This design was run with a modified .lib file in place of the original IHP SG13G2 PDK's. Gate delays, capacitances and power were changed (see the excerpt below), so these are not the results of the original IHP SG13G2. The PDK's .lef, .gds and wire RC files are unchanged.

`src/rtl/integer_part_arbiter_if.sv`:
```
// ============================================================================
// Module   : integer_part_arbiter_if
// Desc     : Requester, shared-unit and flush signals of integer_part_arbiter.
// Revision : 1.0 - initial release
// ============================================================================
`default_nettype none

interface integer_part_arbiter_if #(
  parameter int BITS = 16,
  parameter int NREQ = 4
);
  logic [NREQ-1:0]      req_valid;
  logic [NREQ*BITS-1:0] req_a;
  logic [NREQ-1:0]      req_ready;
  logic                 unit_in_valid;
  logic [BITS-1:0]      unit_a;
  logic                 unit_out_valid;
  logic [BITS-1:0]      unit_c;
  logic [NREQ-1:0]      rsp_valid;
  logic [BITS-1:0]      rsp_c;
  logic                 flush;
  logic                 flush_done;

  modport master (
    input  req_valid, req_a, unit_out_valid, unit_c, flush,
    output req_ready, unit_in_valid, unit_a, rsp_valid, rsp_c, flush_done
  );

  modport slave (
    output req_valid, req_a, unit_out_valid, unit_c, flush,
    input  req_ready, unit_in_valid, unit_a, rsp_valid, rsp_c, flush_done
  );
endinterface

`default_nettype wire

```
`src/rtl/integer_part_arbiter.sv`:
```
// ============================================================================
// Module   : integer_part_arbiter
// Desc     : Round-robin sharing of one pipelined integer-part unit among NREQ
//            requesters; optional sticky err via INTEGER_PART_ARB_ERR_EN.
// Revision : 1.0 - initial release
// ============================================================================
`default_nettype none

module integer_part_arbiter #(
  parameter int BITS  = 16,
  parameter int NREQ  = 4,
  parameter int DEPTH = 4
) (
  input wire clk,
  input wire rst,
  integer_part_arbiter_if.master bus
`ifdef INTEGER_PART_ARB_ERR_EN
  ,
  output logic err
`endif
);

  localparam int PW = $clog2(NREQ);
  localparam int AW = $clog2(DEPTH);
  localparam int CW = $clog2(DEPTH + 1);

  typedef enum logic [0:0] {
    RUN   = 1'b0,
    DRAIN = 1'b1
  } state_t;

  state_t          state;
  state_t          state_nxt;
  logic [PW-1:0]   last_ptr;
  logic [PW-1:0]   grant_idx;
  logic [PW-1:0]   cand;
  logic [NREQ-1:0] grant;
  logic            found;
  logic [CW-1:0]   count;
  logic [PW-1:0]   tags [DEPTH];
  logic [AW-1:0]   wr_ptr;
  logic [AW-1:0]   rd_ptr;
  logic [NREQ-1:0] rsp_onehot;
  logic            transfer;
  logic            pop;
  logic            empty;
  logic            full;
  logic            drain_done;

  assign empty      = (count == '0);
  assign full       = (count == CW'(DEPTH));
  assign pop        = bus.unit_out_valid & ~empty;
  assign transfer   = |grant;
  assign drain_done = (state == DRAIN) && empty && !bus.unit_in_valid;
  assign rsp_onehot = NREQ'(1) << tags[rd_ptr];
  assign bus.req_ready = grant;

  // Search starts one past the last winner; rst gates the grant so the
  // combinational ready drops the moment reset is applied.
  always_comb begin
    grant     = '0;
    grant_idx = last_ptr;
    found     = 1'b0;
    cand      = '0;
    if (state == RUN && !full && !rst) begin
      for (int k = 1; k <= NREQ; k++) begin
        cand = PW'((int'(last_ptr) + k) % NREQ);
        if (!found && bus.req_valid[cand]) begin
          found       = 1'b1;
          grant[cand] = 1'b1;
          grant_idx   = cand;
        end
      end
    end
  end

  always_comb begin
    state_nxt = state;
    case (state)
      RUN:     if (bus.flush) state_nxt = DRAIN;
      DRAIN:   if (drain_done) state_nxt = RUN;
      default: state_nxt = RUN;
    endcase
  end

  always_ff @(posedge clk or posedge rst) begin
    if (rst) begin
      state             <= RUN;
      last_ptr          <= PW'(NREQ - 1);
      count             <= '0;
      wr_ptr            <= '0;
      rd_ptr            <= '0;
      bus.unit_in_valid <= 1'b0;
      bus.unit_a        <= '0;
      bus.rsp_valid     <= '0;
      bus.rsp_c         <= '0;
      bus.flush_done    <= 1'b0;
    end else begin
      state             <= state_nxt;
      bus.unit_in_valid <= transfer;
      bus.flush_done    <= drain_done;
      bus.rsp_valid     <= pop ? rsp_onehot : '0;
      if (transfer) begin
        last_ptr   <= grant_idx;
        bus.unit_a <= bus.req_a[int'(grant_idx)*BITS +: BITS];
        wr_ptr     <= wr_ptr + AW'(1);
      end
      if (pop) begin
        bus.rsp_c <= bus.unit_c;
        rd_ptr    <= rd_ptr + AW'(1);
      end
      if (transfer && !pop)
        count <= count + CW'(1);
      else if (!transfer && pop)
        count <= count - CW'(1);
    end
  end

  // Tag storage needs no reset: the pointers and count define validity.
  always_ff @(posedge clk) begin
    if (transfer)
      tags[wr_ptr] <= grant_idx;
  end

`ifdef INTEGER_PART_ARB_ERR_EN
  always_ff @(posedge clk or posedge rst) begin
    if (rst)
      err <= 1'b0;
    else if (bus.unit_out_valid && empty)
      err <= 1'b1;
  end
`endif

endmodule

`default_nettype wire

```
`src/flat_wrapper.sv`:
```
// flat-port wrapper written by rule: the top's interface ports become plain ports
module integer_part_arbiter_flat 
#(
  parameter int BITS  = 16,
  parameter int NREQ  = 4,
  parameter int DEPTH = 4
)
  (clk, rst, bus_req_valid, bus_req_a, bus_unit_out_valid, bus_unit_c, bus_flush, bus_req_ready, bus_unit_in_valid, bus_unit_a, bus_rsp_valid, bus_rsp_c, bus_flush_done);
  integer_part_arbiter_if #(.BITS(BITS), .NREQ(NREQ)) bus_i ();
  input wire clk;
  input wire rst;
  input wire logic [$bits(bus_i.req_valid)-1:0] bus_req_valid;
  input wire logic [$bits(bus_i.req_a)-1:0] bus_req_a;
  input wire logic [$bits(bus_i.unit_out_valid)-1:0] bus_unit_out_valid;
  input wire logic [$bits(bus_i.unit_c)-1:0] bus_unit_c;
  input wire logic [$bits(bus_i.flush)-1:0] bus_flush;
  output wire logic [$bits(bus_i.req_ready)-1:0] bus_req_ready;
  output wire logic [$bits(bus_i.unit_in_valid)-1:0] bus_unit_in_valid;
  output wire logic [$bits(bus_i.unit_a)-1:0] bus_unit_a;
  output wire logic [$bits(bus_i.rsp_valid)-1:0] bus_rsp_valid;
  output wire logic [$bits(bus_i.rsp_c)-1:0] bus_rsp_c;
  output wire logic [$bits(bus_i.flush_done)-1:0] bus_flush_done;
  assign bus_i.req_valid = bus_req_valid;
  assign bus_i.req_a = bus_req_a;
  assign bus_i.unit_out_valid = bus_unit_out_valid;
  assign bus_i.unit_c = bus_unit_c;
  assign bus_i.flush = bus_flush;
  assign bus_req_ready = bus_i.req_ready;
  assign bus_unit_in_valid = bus_i.unit_in_valid;
  assign bus_unit_a = bus_i.unit_a;
  assign bus_rsp_valid = bus_i.rsp_valid;
  assign bus_rsp_c = bus_i.rsp_c;
  assign bus_flush_done = bus_i.flush_done;
  integer_part_arbiter #(.BITS(BITS), .NREQ(NREQ), .DEPTH(DEPTH)) u_core (.clk(clk), .rst(rst), .bus(bus_i));
endmodule
```
`config.mk`:
```
export PLATFORM = ihp-sg13g2
export DESIGN_NAME = integer_part_arbiter_flat
export DESIGN_NICKNAME = d
export VERILOG_FILES = /design/src/rtl/integer_part_arbiter_if.sv /design/src/rtl/integer_part_arbiter.sv /design/src/flat_wrapper.sv
export SDC_FILE = /design/constraint.sdc
export NUM_CORES = 1
export LEC_CHECK = 0
export ABC_CLOCK_PERIOD_IN_PS = 3600
export BUFFER_PORTS_ARGS = -buffer_cell sg13g2_buf_2
export CAP_MARGIN = 20
export CORE_ASPECT_RATIO = 1.1
export CORE_MARGIN = 25
export CORE_UTILIZATION = 45
export DETAILED_ROUTE_END_ITERATION = 10
export LIB_FILES = /design/modified/sg13g2_stdcell_typ_1p20V_25C.lib
export PLACE_DENSITY_LB_ADDON = 0.05
export SYNTH_ARGS = -nofsm -noshare
export SYNTH_HDL_FRONTEND = slang
export SYNTH_SLANG_ARGS = --single-unit
```
`constraint.sdc`:
```
create_clock -name clk -period 3.6 [get_ports clk]
set_input_delay 0.36 -clock clk [delete_from_list [all_inputs] [get_ports clk]]
set_output_delay 0.36 -clock clk [all_outputs]
set_load 0.02 [all_outputs]
```
`ihp-sg13g2_excerpts/config.mk`:
```
# Some lines of ihp-sg13g2/config.mk
# The design's config.mk overrides what is set with ?=.
export DONT_USE_CELLS += \
sg13g2_lgcp_1 \
sg13g2_sighold \
sg13g2_slgcp_1 \
sg13g2_dfrbp_2
export IO_PLACER_V ?= Metal2
export IO_PLACER_H ?= Metal3
export CORE_MARGIN ?= 17.5
export PLACE_DENSITY ?= 0.65
export MIN_ROUTING_LAYER    ?= Metal2
export MAX_ROUTING_LAYER    ?= Metal5
```
`ihp-sg13g2_excerpts/tech.lef`:
```
# Some lines of ihp-sg13g2/lef/sg13g2_tech.lef
LAYER Metal1
  TYPE ROUTING ;
  DIRECTION HORIZONTAL ;
  PITCH 0.42 ;
  WIDTH 0.16 ;
END Metal1
LAYER Metal2
  TYPE ROUTING ;
  DIRECTION VERTICAL ;
  PITCH 0.48 ;
  WIDTH 0.20 ;
END Metal2
LAYER Metal3
  TYPE ROUTING ;
  DIRECTION HORIZONTAL ;
  PITCH 0.42 ;
  WIDTH 0.20 ;
END Metal3
LAYER Metal4
  TYPE ROUTING ;
  DIRECTION VERTICAL ;
  PITCH 0.48 ;
  WIDTH 0.20 ;
END Metal4
LAYER Metal5
  TYPE ROUTING ;
  DIRECTION HORIZONTAL ;
  PITCH 0.42 ;
  WIDTH 0.20 ;
END Metal5
# Some lines of ihp-sg13g2/lef/sg13g2_stdcell.lef
SITE CoreSite
  CLASS CORE ;
  SIZE 0.48 BY 3.78 ;
END CoreSite
```
`ihp-sg13g2_excerpts/setRC.tcl`:
```
# Some lines of ihp-sg13g2/setRC.tcl
# Resistance in kohm and capacitance in pF, per um of wire. Final timing uses extracted values instead.
set_layer_rc -layer Metal2 -resistance 2.53519E-03 -capacitance 1.69121E-04
set_layer_rc -layer Metal3 -resistance 1.54329E-03 -capacitance 1.82832E-04
set_layer_rc -layer Metal4 -resistance 6.31424E-04 -capacitance 1.66454E-04
set_layer_rc -layer Metal5 -resistance 6.84051E-04 -capacitance 8.57431E-05
set_wire_rc -signal -resistance 2.07259E-03 -capacitance 1.73072E-04
set_wire_rc -clock -resistance 2.48603E-03 -capacitance 1.44812E-04
```
`ihp-sg13g2_excerpts/modified/cells.lib`:
```
/* Modified .lib (not the original IHP SG13G2 values) */
/* Excerpt of the modified library that the flow read. It holds, for a selection of cell families,
   the type with the most instances after synthesis of the first run. Some cells of the worst setup
   path after layout of the first run are included. Some of that path's arcs have their delay table,
   with only the index points near the path's slews and loads. Of an arc's conditions, only those
   that set its delay on the path are kept. The other tables are samples, cut to their first index
   points. Everything else is left out. */
/* /design/modified/sg13g2_stdcell_typ_1p20V_25C.lib (modified) */
library (sg13g2_stdcell_typ_1p20V_25C) {
  delay_model : table_lookup;
  capacitive_load_unit (1,pf);
  leakage_power_unit : "1pW";
  time_unit : "1ns";
  voltage_unit : "1V";
  input_threshold_pct_fall : 50;
  input_threshold_pct_rise : 50;
  nom_voltage : 1.2;
  output_threshold_pct_fall : 50;
  output_threshold_pct_rise : 50;
  slew_lower_threshold_pct_fall : 20;
  slew_lower_threshold_pct_rise : 20;
  slew_upper_threshold_pct_fall : 80;
  slew_upper_threshold_pct_rise : 80;
  power_lut_template (POWER_7x7ds1) {
    variable_1 : input_transition_time;
    variable_2 : total_output_net_capacitance;
  }
  lu_table_template (TIMING_DELAY_7x7ds1) {
    variable_1 : input_net_transition;
    variable_2 : total_output_net_capacitance;
  }
  power_lut_template (passive_POWER_7x1ds1) {
    variable_1 : input_transition_time;
  }
  cell (sg13g2_a21oi_1) {
    area : 9.072;
    cell_leakage_power : 156.833;
    pin (Y) {
      direction : "output";
      function : "!((A1*A2)+B1)";
      max_capacitance : 0.3;
      timing () {
        related_pin : "B1";
        timing_sense : negative_unate;
        timing_type : combinational;
        when : "(A1 * !A2)";
        cell_fall (TIMING_DELAY_7x7ds1) {
          index_1 ("0.0966, 0.174, 0.3294, 0.6408");
          index_2 ("0.001, 0.0234");
          values ( \
            "0.0594655, 0.162706", \
            "0.0751172, 0.209276", \
            "0.0952609, 0.279121", \
            "0.121902, 0.381522" \
          );
        }
      }
    }
    pin (A1) {
      direction : "input";
      capacitance : 0.00319476;
    }
    pin (A2) {
      direction : "input";
      capacitance : 0.00323246;
    }
    pin (B1) {
      direction : "input";
      capacitance : 0.00305099;
    }
  }
  cell (sg13g2_and2_1) {
    area : 9.072;
    cell_leakage_power : 112.84;
    pin (X) {
      direction : "output";
      function : "(A*B)";
      max_capacitance : 0.3;
      timing () {
        related_pin : "A";
        timing_sense : positive_unate;
        timing_type : combinational;
        cell_rise (TIMING_DELAY_7x7ds1) {
          index_1 ("0.0186, 0.0966, 0.174");
          index_2 ("0.001, 0.0234, 0.039");
          values ( \
            "0.103424, 0.210728, 0.278905", \
            "0.15364, 0.262462, 0.33052", \
            "0.186593, 0.296704, 0.365115" \
          );
        }
      }
    }
    pin (A) {
      direction : "input";
      capacitance : 0.00269511;
    }
    pin (B) {
      direction : "input";
      capacitance : 0.00268829;
    }
  }
  cell (sg13g2_buf_1) {
    area : 7.2576;
    cell_leakage_power : 168.785;
    pin (X) {
      direction : "output";
      function : "A";
      max_capacitance : 0.3;
    }
    pin (A) {
      direction : "input";
      capacitance : 0.00183335;
    }
  }
  cell (sg13g2_buf_2) {
    area : 9.072;
    pin (X) {
      direction : "output";
      function : "A";
      max_capacitance : 0.6;
      timing () {
        related_pin : "A";
        timing_sense : positive_unate;
        timing_type : combinational;
        cell_fall (TIMING_DELAY_7x7ds1) {
          index_1 ("0.0186, 0.0966");
          index_2 ("0.001, 0.0468, 0.078");
          values ( \
            "0.0830249, 0.166692, 0.21448", \
            "0.132367, 0.217803, 0.265706" \
          );
        }
      }
    }
    pin (A) {
      direction : "input";
      capacitance : 0.0021216;
    }
  }
  cell (sg13g2_dfrbpq_1) {
    area : 48.9888;
    cell_leakage_power : 832.141;
    pin (Q) {
      direction : "output";
      function : "IQ";
      max_capacitance : 0.3;
      timing () {
        related_pin : "CLK";
        timing_sense : non_unate;
        timing_type : rising_edge;
        cell_rise (TIMING_DELAY_7x7ds1) {
          index_1 ("0.0186, 0.0966");
          index_2 ("0.001, 0.0234, 0.039");
          values ( \
            "0.187574, 0.265867, 0.317846", \
            "0.23266, 0.311642, 0.363761" \
          );
        }
      }
    }
    pin (CLK) {
      direction : "input";
      capacitance : 0.00290816;
      internal_power () {
        rise_power (passive_POWER_7x1ds1) {
          index_1 ("0.0186, 0.0966");
          values ( \
            "0.00850604, 0.00820859" \
          );
        }
      }
    }
    pin (D) {
      direction : "input";
      capacitance : 0.0014906;
    }
    pin (RESET_B) {
      direction : "input";
      capacitance : 0.00534099;
    }
    ff (IQ,IQN) {
      clear : "RESET_B'";
      clocked_on : "CLK";
      next_state : "D";
    }
  }
  cell (sg13g2_inv_1) {
    area : 5.4432;
    cell_leakage_power : 62.3732;
    pin (Y) {
      direction : "output";
      function : "!(A)";
      max_capacitance : 0.3;
      timing () {
        related_pin : "A";
        timing_sense : negative_unate;
        timing_type : combinational;
        cell_rise (TIMING_DELAY_7x7ds1) {
          index_1 ("0.0186, 0.0966");
          index_2 ("0.001, 0.0234, 0.039");
          values ( \
            "0.0236494, 0.0976314, 0.147358", \
            "0.0458084, 0.146486, 0.198193" \
          );
        }
      }
    }
    pin (A) {
      direction : "input";
      capacitance : 0.00226529;
    }
  }
  cell (sg13g2_mux2_1) {
    area : 18.144;
    cell_leakage_power : 342.411;
    pin (X) {
      direction : "output";
      function : "(!S*A0)+(S*A1)";
      max_capacitance : 0.3;
      internal_power () {
        related_pin : "S";
        rise_power (POWER_7x7ds1) {
          index_1 ("0.0186, 0.0966, 0.174");
          index_2 ("0.001, 0.0234, 0.039");
          values ( \
            "0.00608144, 0.00633644, 0.00635486", \
            "0.00602024, 0.00626231, 0.00630144", \
            "0.00599933, 0.00619397, 0.00623524" \
          );
        }
      }
    }
    pin (A0) {
      direction : "input";
      capacitance : 0.00230786;
    }
    pin (A1) {
      direction : "input";
      capacitance : 0.00239423;
    }
    pin (S) {
      direction : "input";
      capacitance : 0.00419176;
    }
  }
  cell (sg13g2_mux4_1) {
    area : 38.1024;
    pin (X) {
      direction : "output";
      function : "(A0*(!S0*!S1))+(A1*(S0*!S1))+(A2*(!S0*S1))+(A3*(S0*S1))";
      max_capacitance : 0.3;
      timing () {
        related_pin : "S0";
        timing_sense : negative_unate;
        timing_type : combinational;
        when : "(A2 * !A3 * S1)";
        cell_fall (TIMING_DELAY_7x7ds1) {
          index_1 ("0.0966, 0.174, 0.3294");
          index_2 ("0.001, 0.0234, 0.039");
          values ( \
            "0.386806, 0.520131, 0.586682", \
            "0.42848, 0.56166, 0.627488", \
            "0.489799, 0.622664, 0.688225" \
          );
        }
      }
    }
    pin (A0) {
      direction : "input";
      capacitance : 0.00230939;
    }
    pin (A1) {
      direction : "input";
      capacitance : 0.00229058;
    }
    pin (A2) {
      direction : "input";
      capacitance : 0.00230827;
    }
    pin (A3) {
      direction : "input";
      capacitance : 0.00235953;
    }
    pin (S0) {
      direction : "input";
      capacitance : 0.00684649;
    }
    pin (S1) {
      direction : "input";
      capacitance : 0.00416498;
    }
  }
  cell (sg13g2_nand2_1) {
    area : 7.2576;
    cell_leakage_power : 78.8082;
    pin (Y) {
      direction : "output";
      function : "!(A*B)";
      max_capacitance : 0.3;
      timing () {
        related_pin : "A";
        timing_sense : negative_unate;
        timing_type : combinational;
        cell_rise (TIMING_DELAY_7x7ds1) {
          index_1 ("0.0186, 0.0966, 0.174");
          index_2 ("0.001, 0.0234, 0.039");
          values ( \
            "0.0361216, 0.138108, 0.206853", \
            "0.0694919, 0.205926, 0.277123", \
            "0.0861451, 0.25966, 0.33936" \
          );
        }
      }
    }
    pin (A) {
      direction : "input";
      capacitance : 0.00271277;
    }
    pin (B) {
      direction : "input";
      capacitance : 0.00279943;
    }
  }
  cell (sg13g2_nor2_1) {
    area : 7.2576;
    cell_leakage_power : 145.945;
    pin (Y) {
      direction : "output";
      function : "!(A+B)";
      max_capacitance : 0.3;
      timing () {
        related_pin : "B";
        timing_sense : negative_unate;
        timing_type : combinational;
        cell_rise (TIMING_DELAY_7x7ds1) {
          index_1 ("0.0186, 0.0966");
          index_2 ("0.001, 0.0234, 0.039");
          values ( \
            "0.0499756, 0.236716, 0.363748", \
            "0.0822288, 0.286495, 0.413667" \
          );
        }
      }
    }
    pin (A) {
      direction : "input";
      capacitance : 0.00237173;
    }
    pin (B) {
      direction : "input";
      capacitance : 0.00227687;
    }
  }
  cell (sg13g2_o21ai_1) {
    area : 9.072;
    cell_leakage_power : 174.763;
    pin (Y) {
      direction : "output";
      function : "!((A1+A2)*B1)";
      max_capacitance : 0.3;
      timing () {
        related_pin : "A2";
        timing_sense : negative_unate;
        timing_type : combinational;
        cell_rise (TIMING_DELAY_7x7ds1) {
          index_1 ("0.0186, 0.0966, 0.174, 0.3294");
          index_2 ("0.039, 0.0648");
          values ( \
            "0.673371, 1.0423", \
            "0.748209, 1.11739", \
            "0.821511, 1.19077", \
            "0.969338, 1.34371" \
          );
        }
      }
      internal_power () {
        related_pin : "B1";
        rise_power (POWER_7x7ds1) {
          index_1 ("0.0186, 0.0966, 0.174");
          index_2 ("0.001, 0.0234");
          values ( \
            "0.00115651, 0.00150723", \
            "0.00105178, 0.00134604", \
            "0.00115304, 0.00124726" \
          );
        }
      }
    }
    pin (A1) {
      direction : "input";
      capacitance : 0.00350641;
    }
    pin (A2) {
      direction : "input";
      capacitance : 0.00347422;
    }
    pin (B1) {
      direction : "input";
      capacitance : 0.00333802;
    }
  }
  cell (sg13g2_or2_1) {
    area : 9.072;
    cell_leakage_power : 114.895;
    pin (X) {
      direction : "output";
      function : "(A+B)";
      max_capacitance : 0.3;
      timing () {
        related_pin : "A";
        timing_sense : positive_unate;
        timing_type : combinational;
        cell_rise (TIMING_DELAY_7x7ds1) {
          index_1 ("0.0186, 0.0966, 0.174");
          index_2 ("0.001, 0.0234, 0.039");
          values ( \
            "0.0704584, 0.152926, 0.207217", \
            "0.116913, 0.200035, 0.254393", \
            "0.146871, 0.23108, 0.285386" \
          );
        }
      }
    }
    pin (A) {
      direction : "input";
      capacitance : 0.00222187;
    }
    pin (B) {
      direction : "input";
      capacitance : 0.00206741;
    }
  }
  cell (sg13g2_tiehi) {
    area : 7.2576;
    cell_leakage_power : 95.2284;
    pin (L_HI) {
      direction : "output";
      function : "1";
    }
  }
  cell (sg13g2_xnor2_1) {
    area : 14.5152;
    cell_leakage_power : 192.819;
    pin (Y) {
      direction : "output";
      function : "!(A^B)";
      max_capacitance : 0.3;
      timing () {
        related_pin : "A";
        timing_sense : non_unate;
        timing_type : combinational;
        cell_rise (TIMING_DELAY_7x7ds1) {
          index_1 ("0.0186, 0.0966, 0.174");
          index_2 ("0.001, 0.0234, 0.039");
          values ( \
            "0.0728908, 0.249796, 0.370305", \
            "0.109797, 0.292901, 0.413898", \
            "0.132723, 0.330132, 0.452174" \
          );
        }
      }
    }
    pin (A) {
      direction : "input";
      capacitance : 0.0062964;
    }
    pin (B) {
      direction : "input";
      capacitance : 0.00569891;
    }
  }
}
```
The following results are with the modified .lib, not the original.
### Use of the excerpt's cells after synthesis of the first run

Instances and area:

| library cell | count | total area (um^2) |
|---|---|---|
| dfrbpq_1 | 56 | 2743.4 |
| mux2_1 | 35 | 635.0 |
| mux4_1 | 19 | 723.9 |
| nand2_1 | 12 | 87.1 |
| nor2_1 | 11 | 79.8 |
| o21ai_1 | 10 | 90.7 |
| inv_1 | 10 | 54.4 |
| a21oi_1 | 7 | 63.5 |
| xnor2_1 | 6 | 87.1 |
| buf_1 | 5 | 36.3 |
| and2_1 | 3 | 27.2 |
| or2_1 | 3 | 27.2 |
| buf_2 | 2 | 18.1 |
| tiehi | 1 | 7.3 |
| other types (14) | 34 | 402.7 |
| all cells | 214 | 5083.9 |

### Cell delays on the worst setup path of the routed design of the first run

Loads are pin plus wire capacitance. Wire resistance can move a delay away from a plain table lookup.

| launch | value |
|---|---|
| path type | input-to-reg |
| input arrival | 0.3600 ns |

Arcs:

| library cell | timing arc | transitions | wire delay to the input (ns) | input transition (ns) | fanout | load capacitance (pF) | cell delay (ns) | arrival at the output (ns) |
|---|---|---|---|---|---|---|---|---|
| buf_2 | A -> X | fall -> fall | 0.0001 | 0.0001 | 8 | 0.0322 | 0.1278 | 0.4878 |
| nor2_1 | B -> Y | fall -> rise | 0.0004 | 0.0826 | 4 | 0.0196 | 0.2432 | 0.7315 |
| a21oi_1 | B1 -> Y | rise -> fall | 0.0002 | 0.2531 | 2 | 0.0090 | 0.1419 | 0.8736 |
| o21ai_1 | A2 -> Y | fall -> rise | 0.0001 | 0.1178 | 7 | 0.0597 | 1.0629 | 1.9365 |
| buf_2 | A -> X | rise -> rise | 0.0026 | 1.2513 | 6 | 0.0558 | 0.5158 | 2.4549 |
| mux4_1 | S0 -> X | rise -> fall | 0.0007 | 0.1880 | 1 | 0.0032 | 0.4474 | 2.9030 |
| mux2_1 | A1 -> X | fall -> fall | 0.0000 | 0.0674 | 1 | 0.0024 | 0.2002 | 3.1032 |

| at the end point | value |
|---|---|
| arrival time | 3.1032 ns |
| required time | 3.7796 ns |
| slack | 0.6764 ns |

The following results are with the modified .lib, not the original.
==> results of run 1 <==
==> cells in the final DEF (no fill, tap or decap), drive strengths merged <==
cell | Yosys | routed
a22oi | 2 | 2
nand3 | 3 | 3
nand2b | 5 | 5
mux2 | 35 | 35
mux4 | 19 | 19
nand2 | 12 | 12
and3 | 2 | 2
xnor2 | 6 | 6
o21ai | 10 | 10
nand3b | 1 | 1
nor2 | 11 | 11
buf | 11 | 161
nor3 | 7 | 7
a21o | 3 | 3
inv | 11 | 11
or2 | 3 | 3
nor2b | 2 | 2
and2 | 3 | 3
dfrbpq | 56 | 56
a221oi | 2 | 2
a21oi | 8 | 8
tiehi | 1 | 8
xor2 | 1 | 1
==> synthesized netlist by cell type <==
| cell type | count | area (um^2) |
|---|---|---|
| and3_1 | 2 | 25.4 |
| a21oi_2 | 1 | 14.5 |
| and2_1 | 3 | 27.2 |
| o21ai_1 | 10 | 90.7 |
| or2_1 | 3 | 27.2 |
| a22oi_1 | 2 | 21.7 |
| nand3b_1 | 1 | 12.7 |
| nor3_1 | 7 | 63.5 |
| buf_4 | 1 | 14.5 |
| xnor2_1 | 6 | 87.1 |
| inv_2 | 1 | 7.26 |
| inv_1 | 10 | 54.4 |
| nand2b_1 | 5 | 45.4 |
| xor2_1 | 1 | 14.5 |
| mux2_1 | 35 | 635 |
| tiehi | 1 | 7.26 |
| nor2_1 | 11 | 79.8 |
| mux4_1 | 19 | 724 |
| buf_2 | 2 | 18.1 |
| nand2_1 | 12 | 87.1 |
| a221oi_1 | 2 | 29.0 |
| nor2b_1 | 2 | 18.1 |
| a21oi_1 | 7 | 63.5 |
| buf_8 | 3 | 70.8 |
| buf_1 | 5 | 36.3 |
| nand3_1 | 3 | 27.2 |
| dfrbpq_1 | 56 | 2740 |
| a21o_1 | 3 | 38.1 |
==> kinds of logic after synthesis <==
logic type / count (synthesis)
other: 1
DFF: 56
AOI/OAI and AO/OA: 25
xor gates and xnor gates: 7
and+or+nand+nor: 49
buffers and inverters: 22
muxes: 54
==> worst max-delay path by stage <==
stage                                start                           endpoint  slack, ps  cells past startpoint
final                     bus_req_valid[1]   u_core.bus.unit_a[3]$_DFFE_PP0P_        680                      7
after global routing      bus_req_valid[1]  u_core.bus.unit_a[15]$_DFFE_PP0P_        500                      7
after global placement    bus_req_valid[1]   u_core.bus.unit_a[3]$_DFFE_PP0P_        440                      7
after CTS                 bus_req_valid[1]   u_core.bus.unit_a[3]$_DFFE_PP0P_        670                      7
after floorplan           bus_req_valid[1]   u_core.bus.unit_a[0]$_DFFE_PP0P_       1310                      8
after detailed placement  bus_req_valid[1]   u_core.bus.unit_a[3]$_DFFE_PP0P_        320                      7
==> layer usage <==
metal / wire, um / part of all wire / up-vias
Metal1: - / - / 1144
Metal2: 5100 / 0.48 / 897
Metal3: 5560 / 0.52 / 15
Metal4: 65 / 0.0061 / 0
Metal5: 0 / 0 / -
==> report_power, final <==
part / switching [mW] / total (mW) / internal [mW]
Combinational: 0.424 / 0.856 / 0.431
Sequential: 0.101 / 1.06 / 0.954
Clock: 0.121 / 0.206 / 0.0844
Total: 0.646 / 2.12 / 1.47
==> worst max-delay path: cells and delay by family <==
kind / cells / cell delay [ps]
compound gates: 2 / 1200
buf+inv: 2 / 650
mux: 2 / 650
simple gates: 1 / 240
==> flip-flops by register name, summed over array words and instances (netlist names) <==
signal and cells:
u_core.bus.rsp_c 16, u_core.count 3, u_core.rd_ptr 2, u_core.last_ptr 2, u_core.bus.rsp_valid 4, u_core.bus.unit_a 16
u_core.tags 8, u_core.bus.unit_in_valid 1, u_core.wr_ptr 2, u_core.bus.flush_done 1, u_core.state 1
==> area by class of cell <==
class                      instances  share of cell area
timing repair buffer             152               0.207
inverter                          11             0.00954
sequential                        56               0.424
tie                                8             0.00898
multi-input combinational        135               0.330
clock buffer                       9              0.0202
==> metrics by stage <==
stage / util / power (mW) / cell area, um^2 / instances
floorplan: - / 1.65 / 5130 / 221
global placement: 0.573 / 1.93 / 6330 / 362
detailed placement: 0.573 / 1.95 / 6330 / 362
CTS: 0.585 / 2.15 / 6460 / 371
global route: 0.585 / 2.26 / 6460 / 371
finish: 0.585 / 2.12 / 6460 / 371
==> results.cfg, run 1 <==
[floorplanning]
die_y_um = 161
fp.dieArea_um2 = 24400
tap-cell-count = 0
start_util = 0.460
ioPinCount = 130
core_area_um2 = 11000
die_w_um = 151
row_count = 29

[worst_setup_path]
cp_cell_sequence = buf_2, nor2_1, a21oi_1, o21ai_1, buf_2, mux4_1, mux2_1
r2r_setup_slack_ps = 750
crit_top_cell = buf_2
crit_arrival_ps = 3100
cp-end-kind = flop
r2r-end = u_core.bus.unit_a[3]$_DFFE_PP0P_
rr_worst_depth = 5
worst_setup_path_start_kind = primary input
cp_slowest_cell = o21ai_1
required_ps = 3780
worst_path_largest_cell_delay_ps = 1060
worstSetupPathType = primary input to flop
timing.rr.start = u_core.last_ptr[0]$_DFFE_PP1P_
path_max_fanout = 8

[timing]
fin_hold_ws_ps = 281
fanout_violations = 0
setup_viol = 0
finalSetupTns_ps = 0
worst_pin_slew_ps = 1250
worst_slack_ps = 676
finalMaxSlewViolations = 0
period_share = 0.812
fin_crit_ps = 2920
rsz0062_at_grt = no
relSlewSlack = 0.501
fmax_mhz = 342
fin_skew_ps = 5.27
hold_viol = 0

[global_routing]
grt_max_degree = 9
metal3_usage = 0.108
first_global_vias = 2338
use_metal2 = 0.132
grt_use_metal4 = 0
grt_use_total = 0.0594
grt-busiest-layer = Metal2
grt_pass1_wl_um = 16100
grt_antenna_before_repair = 0
overflow = 0

[clocking]
cts.sinks = 56
cts_hold_buf = 0
cts-resized-gates = 0
cts_setup_buffers = 0
root_buffer = buf_4
clkTransAtPathRegs_ps = 70
clk_path_buf_depth = 2
clock_latency_ps = 320
cts_inserted_buffers = 9
htreeDepth = 3
cts_tree = done

[place]
pre_cts_ws_ps = 324
dp_hpwl_um = 9070
io_buffers = 129
place.gp.congestion = 0.577

[synthesis]
synth_simple_gate_area_share = 0.0814
synth_comb_area_leader = multiplexers
synth.avg_cell_area_um2 = 23.8
synth_compound_area_frac = 0.0507
synth_area_um2 = 5080
ys_seq_elements = 56
synthMuxAreaShare = 0.267
seq_area_frac_synth = 0.540
synth_xor_area_frac = 0.0200
synth_cells = 214
synth_cell_types = 28
ys_warn_count = 1

[hold_path]
min_from = bus_flush
worstHoldPathCells = 3
holdPathEnd = u_core.state$_DFF_PP0_
hp-class = primary input to flop

[route]
drt_first_pass_iters = 4
wl_per_cell_um = 28.9
viasPerCell = 5.54
vias = 2056
ant_nets = 0
drt-total-wl_um = 10700
drtIter0Drc = 124
drc = 0

[job]
maxCapViolations = 0

[power]
p_leak_nw = 520
ir_drop_mv = 2.65
p_per_area_nw_per_um2 = 327

[layout]
multi_input_area_um2 = 2130
antenna_cells = 0
regArea_um2 = 2740
num-nets-final = 461
drive_gt1_frac = 0.380
fillers = 588
area_growth_pct = 27.2

[outcome]
outcome = finished, final reports clean
Power figures use the tool's default switching activity.
==> run 2, diff against run 1 <==
Settings changed: ABC_CLOCK_PERIOD_IN_PS 3600 to 2600.
Clock period 3.6 ns to 2.6 ns, I/O delays scaled along.
The following results are with the modified .lib, not the original.
==> results.cfg, run 2 (synthesis results as in run 1) <==
[outcome]
outcome = finished, final reports clean

[power]
ir_drop_mv = 4.11
p_leak_nw = 528
p_per_area_nw_per_um2 = 451

[worst_setup_path]
required_ps = 2780
crit_top_cell = buf_1
cp_slowest_cell = buf_1
cp_cell_sequence = buf_1, nor2_1, a22oi_1, nand3_1, xor2_1, buf_1, mux4_1, mux2_1
path_max_fanout = 8
worst_path_largest_cell_delay_ps = 340
worst_setup_path_start_kind = flop
cp-end-kind = flop
worstSetupPathType = flop to flop
crit_arrival_ps = 2540

[floorplanning]
die_w_um = 151
tap-cell-count = 0
core_area_um2 = 11000
row_count = 29
die_y_um = 161
fp.dieArea_um2 = 24400
start_util = 0.460
ioPinCount = 130

[layout]
num-nets-final = 465
mostFrequentLayoutCell = buf_2
fillers = 564
reg_top3 = u_core.bus.rsp_c (16), u_core.bus.unit_a (16), u_core.tags (8)
drive_gt1_frac = 0.379
layout_common_cells = buf_2 (131), dfrbpq_1 (56), mux2_1 (35), buf_1 (25), mux4_1 (19)
final_area_um2 = 6500
antenna_cells = 0
area_growth_pct = 27.8

[global_routing]
first_global_vias = 2274
grt_antenna_before_repair = 0
metal3_usage = 0.104
use_metal2 = 0.133
grt_max_degree = 9
grt_use_total = 0.0585
grt-busiest-layer = Metal2
grt_use_metal4 = 0
overflow = 0
grt_pass1_wl_um = 15700

[route]
drt_first_pass_iters = 4
route.metal4.wl_um = 77
drc = 0
drtIter0Drc = 100
drt-total-wl_um = 10700
dr_wl_metal3_um = 5430
wl_per_cell_um = 28.5
ant_nets = 0
viasPerCell = 5.43
vias = 2038
wl_metal2_um = 5170

[clocking]
cts.sinks = 56
clk_path_buf_depth = 2
htreeDepth = 3
root_buffer = buf_4
cts_setup_buffers = 0
clkTransAtPathRegs_ps = 70
cts-resized-gates = 0
clock_latency_ps = 320
cts_hold_buf = 0
cts_tree = done
cts_inserted_buffers = 9

[timing]
period_share = 0.910
worst_pin_slew_ps = 442
setup_viol = 0
rsz0062_at_grt = no
fin_crit_ps = 2360
fmax_mhz = 423
fanout_violations = 0
fin_skew_ps = 4.82
finalSetupTns_ps = 0
hold_viol = 0
relSlewSlack = 0.824
finalMaxSlewViolations = 0
fin_hold_ws_ps = 180

[place]
dp_hpwl_um = 9130
placed_area_um2 = 6360
io_buffers = 129
place.gp.congestion = 0.577

[hold_path]
hp-class = primary input to flop

[job]
maxCapViolations = 0
==> run 2: area by class of cell <==
class | instances | area, um^2 | area share
inverter | 11 | 61.7 | 0.00950
timing repair buffer | 156 | 1370 | 0.211
sequential | 56 | 2740 | 0.422
tie | 8 | 58.1 | 0.00894
multi-input combinational | 135 | 2130 | 0.328
clock buffer | 9 | 131 | 0.0201
==> run 2: metrics by stage <==
stage          power [mW]  setup slack (ps)  utilization  cells
3_5_place_dp         2.69               212        0.576    366
4_1_cts              2.97               207        0.588    375
3_3_place_gp         2.68               284        0.576    366
5_1_grt              3.12              50.2        0.588    375
6_report             2.93               235        0.588    375
2_1_floorplan        2.29               407            -    221
==> run 2: worst max-delay path: cells and delay by family, from the launching register on <==
| kind | cells | cell delay, ps |
|---|---|---|
| compound gates | 1 | 160 |
| xor+xnor | 1 | 320 |
| buf+inv | 2 | 590 |
| flops | 1 | 320 |
| mux | 2 | 510 |
| simple gates | 2 | 330 |
==> run 2: power by group <==
part / internal [mW] / switching (mW) / total (mW)
Sequential: 1.32 / 0.144 / 1.47
Clock: 0.117 / 0.165 / 0.282
Combinational: 0.594 / 0.589 / 1.18
==> run 2: worst paths after layout <==
path,from,to,slack [ps],depth (start not counted)
setup / recovery,u_core.last_ptr[0]$_DFFE_PP1P_,u_core.bus.unit_a[3]$_DFFE_PP0P_,240,8
hold / removal,bus_flush,u_core.state$_DFF_PP0_,180,3
setup reg to reg,u_core.last_ptr[0]$_DFFE_PP1P_,u_core.bus.unit_a[3]$_DFFE_PP0P_,240,8
hold reg to reg,u_core.rd_ptr[1]$_DFFE_PP0P_,u_core.rd_ptr[1]$_DFFE_PP0P_,410,1
max in group asynchronous,rst,u_core.bus.unit_a[12]$_DFFE_PP0P_,1590,4
min in group asynchronous,rst,u_core.rd_ptr[0]$_DFFE_PP0P_,370,2
==> run 2: layer usage <==
| metal | vias up | share of wire |
|---|---|---|
| Metal1 | 1154 | - |
| Metal5 | - | 0 |
| Metal2 | 870 | 0.48 |
| Metal4 | 0 | 0.0072 |
| Metal3 | 14 | 0.51 |
==> run 3, diff against run 2 <==
Settings changed: ABC_CLOCK_PERIOD_IN_PS 2600 to 3000.
Clock period 2.6 ns to 3 ns, I/O delays scaled along.
The following results are with the modified .lib, not the original.
==> results.cfg, run 3 (synthesis results as in run 1) <==
[worst_setup_path]
cp_cell_sequence = mux4_1, nand3_1, xor2_1, buf_1, mux4_1, mux2_1
cp_slowest_cell = mux4_1
cp-end-kind = flop
crit_arrival_ps = 2490
timing.rr.start = u_core.last_ptr[0]$_DFFE_PP1P_
worst_path_largest_cell_delay_ps = 470
crit_top_cell = mux4_1
critPathLaunch = u_core.last_ptr[0]$_DFFE_PP1P_
path_max_fanout = 8
required_ps = 3180
worstSetupPathType = flop to flop
worst_setup_path_start_kind = flop

[global_routing]
grt_max_degree = 9
first_global_vias = 2253
grt_use_total = 0.0587
overflow = 0
grt_pass1_wl_um = 15800
grt_antenna_before_repair = 0

[timing]
worst_slack_ps = 694
hold_viol = 0
fin_skew_ps = 3.94
fanout_violations = 0
fin_crit_ps = 2310
finalSetupTns_ps = 0
setup_viol = 0
period_share = 0.769
relSlewSlack = 0.802
rsz0062_at_grt = no
worst_pin_slew_ps = 495
fmax_mhz = 434
finalMaxSlewViolations = 0
fin_hold_ws_ps = 223

[layout]
antenna_cells = 0
regArea_um2 = 2740
num-nets-final = 462
fin_util = 0.586
multi_input_area_um2 = 2130
mostFrequentLayoutCell = buf_2
layout.cells.non_filler = 372
final_area_um2 = 6470
fillers = 573
layout_common_cells = buf_2 (130), dfrbpq_1 (56), mux2_1 (35), buf_1 (23), mux4_1 (19)
area_growth_pct = 27.3
reg_top3 = u_core.bus.rsp_c (16), u_core.bus.unit_a (16), u_core.tags (8)
drive_gt1_frac = 0.379

[clocking]
htreeDepth = 3
cts-resized-gates = 0
cts_hold_buf = 0
root_buffer = buf_4
clk_path_buf_depth = 2
clock_latency_ps = 320
cts_inserted_buffers = 9
cts.sinks = 56
cts_tree = done
cts_setup_buffers = 0
clkTransAtPathRegs_ps = 70

[place]
dp_hpwl_um = 9080
pre_cts_ws_ps = 528
io_buffers = 129
placed_area_um2 = 6340
place.gp.congestion = 0.578
place_inst = 363

[route]
vias = 2066
wl_per_cell_um = 28.3
route.metal4.wl_um = 32
wl_metal2_um = 5040
ant_nets = 0
dr_wl_metal3_um = 5470
drtIter0Drc = 99
drc = 0
drt-total-wl_um = 10500
drt_first_pass_iters = 4
viasPerCell = 5.55

[floorplanning]
fp.dieArea_um2 = 24400
die_w_um = 151
tap-cell-count = 0
start_util = 0.460
core_area_um2 = 11000
ioPinCount = 130
row_count = 29
die_y_um = 161

[hold_path]
hp-class = primary input to flop
min_from = bus_flush

[outcome]
outcome = finished, final reports clean

[power]
p_leak_nw = 526
total_power_mw = 2.54
ir_drop_mv = 3.43
p_per_area_nw_per_um2 = 392

[job]
maxCapViolations = 0
## run 3: changes by cell type in the layout (fill, tap and decap cells not counted)
cell / before / now
buf_2: 131 / 130
buf_1: 25 / 23
## run 3: where the power goes
part           switching, mW  total (mW)  internal [mW]
clock                  0.144       0.246          0.101
sequential             0.127        1.27           1.15
combinational          0.508        1.02          0.512
## run 3: worst paths after layout
path                                                     endpoint  slack (ps)  depth (start not counted)
worst max-delay path             u_core.bus.unit_a[4]$_DFFE_PP0P_         690                          6
worst min register to register       u_core.rd_ptr[1]$_DFFE_PP0P_         400                          1
min in group asynchronous        u_core.bus.unit_a[8]$_DFFE_PP0P_         330                          2
max in group asynchronous       u_core.bus.rsp_valid[2]$_DFF_PP0_        2000                          4
worst min-delay path                       u_core.state$_DFF_PP0_         220                          3
worst max register to register   u_core.bus.unit_a[4]$_DFFE_PP0P_         690                          6
## run 3: final cells by class
| class | count | area share |
|---|---|---|
| clock buffer | 9 | 0.0202 |
| multi-input combinational | 135 | 0.329 |
| inverter | 11 | 0.00953 |
| sequential | 56 | 0.424 |
| tie | 8 | 0.00897 |
| timing repair buffer | 153 | 0.208 |
## run 3: layer usage
metal   global-route usage  vias to the layer above  share of wire
Metal5                   0                        -              0
Metal3               0.106                       12           0.52
Metal2               0.131                      905           0.48
Metal1                   -                     1149              -
Metal4                   0                        0         0.0030
## run 3: critical path, delay by kind of cell (launching register included)
kind / cells / cell delay (ps)
buf+inv: 1 / 350
flops: 1 / 360
xor+xnor: 1 / 370
mux: 3 / 980
simple gates: 1 / 110
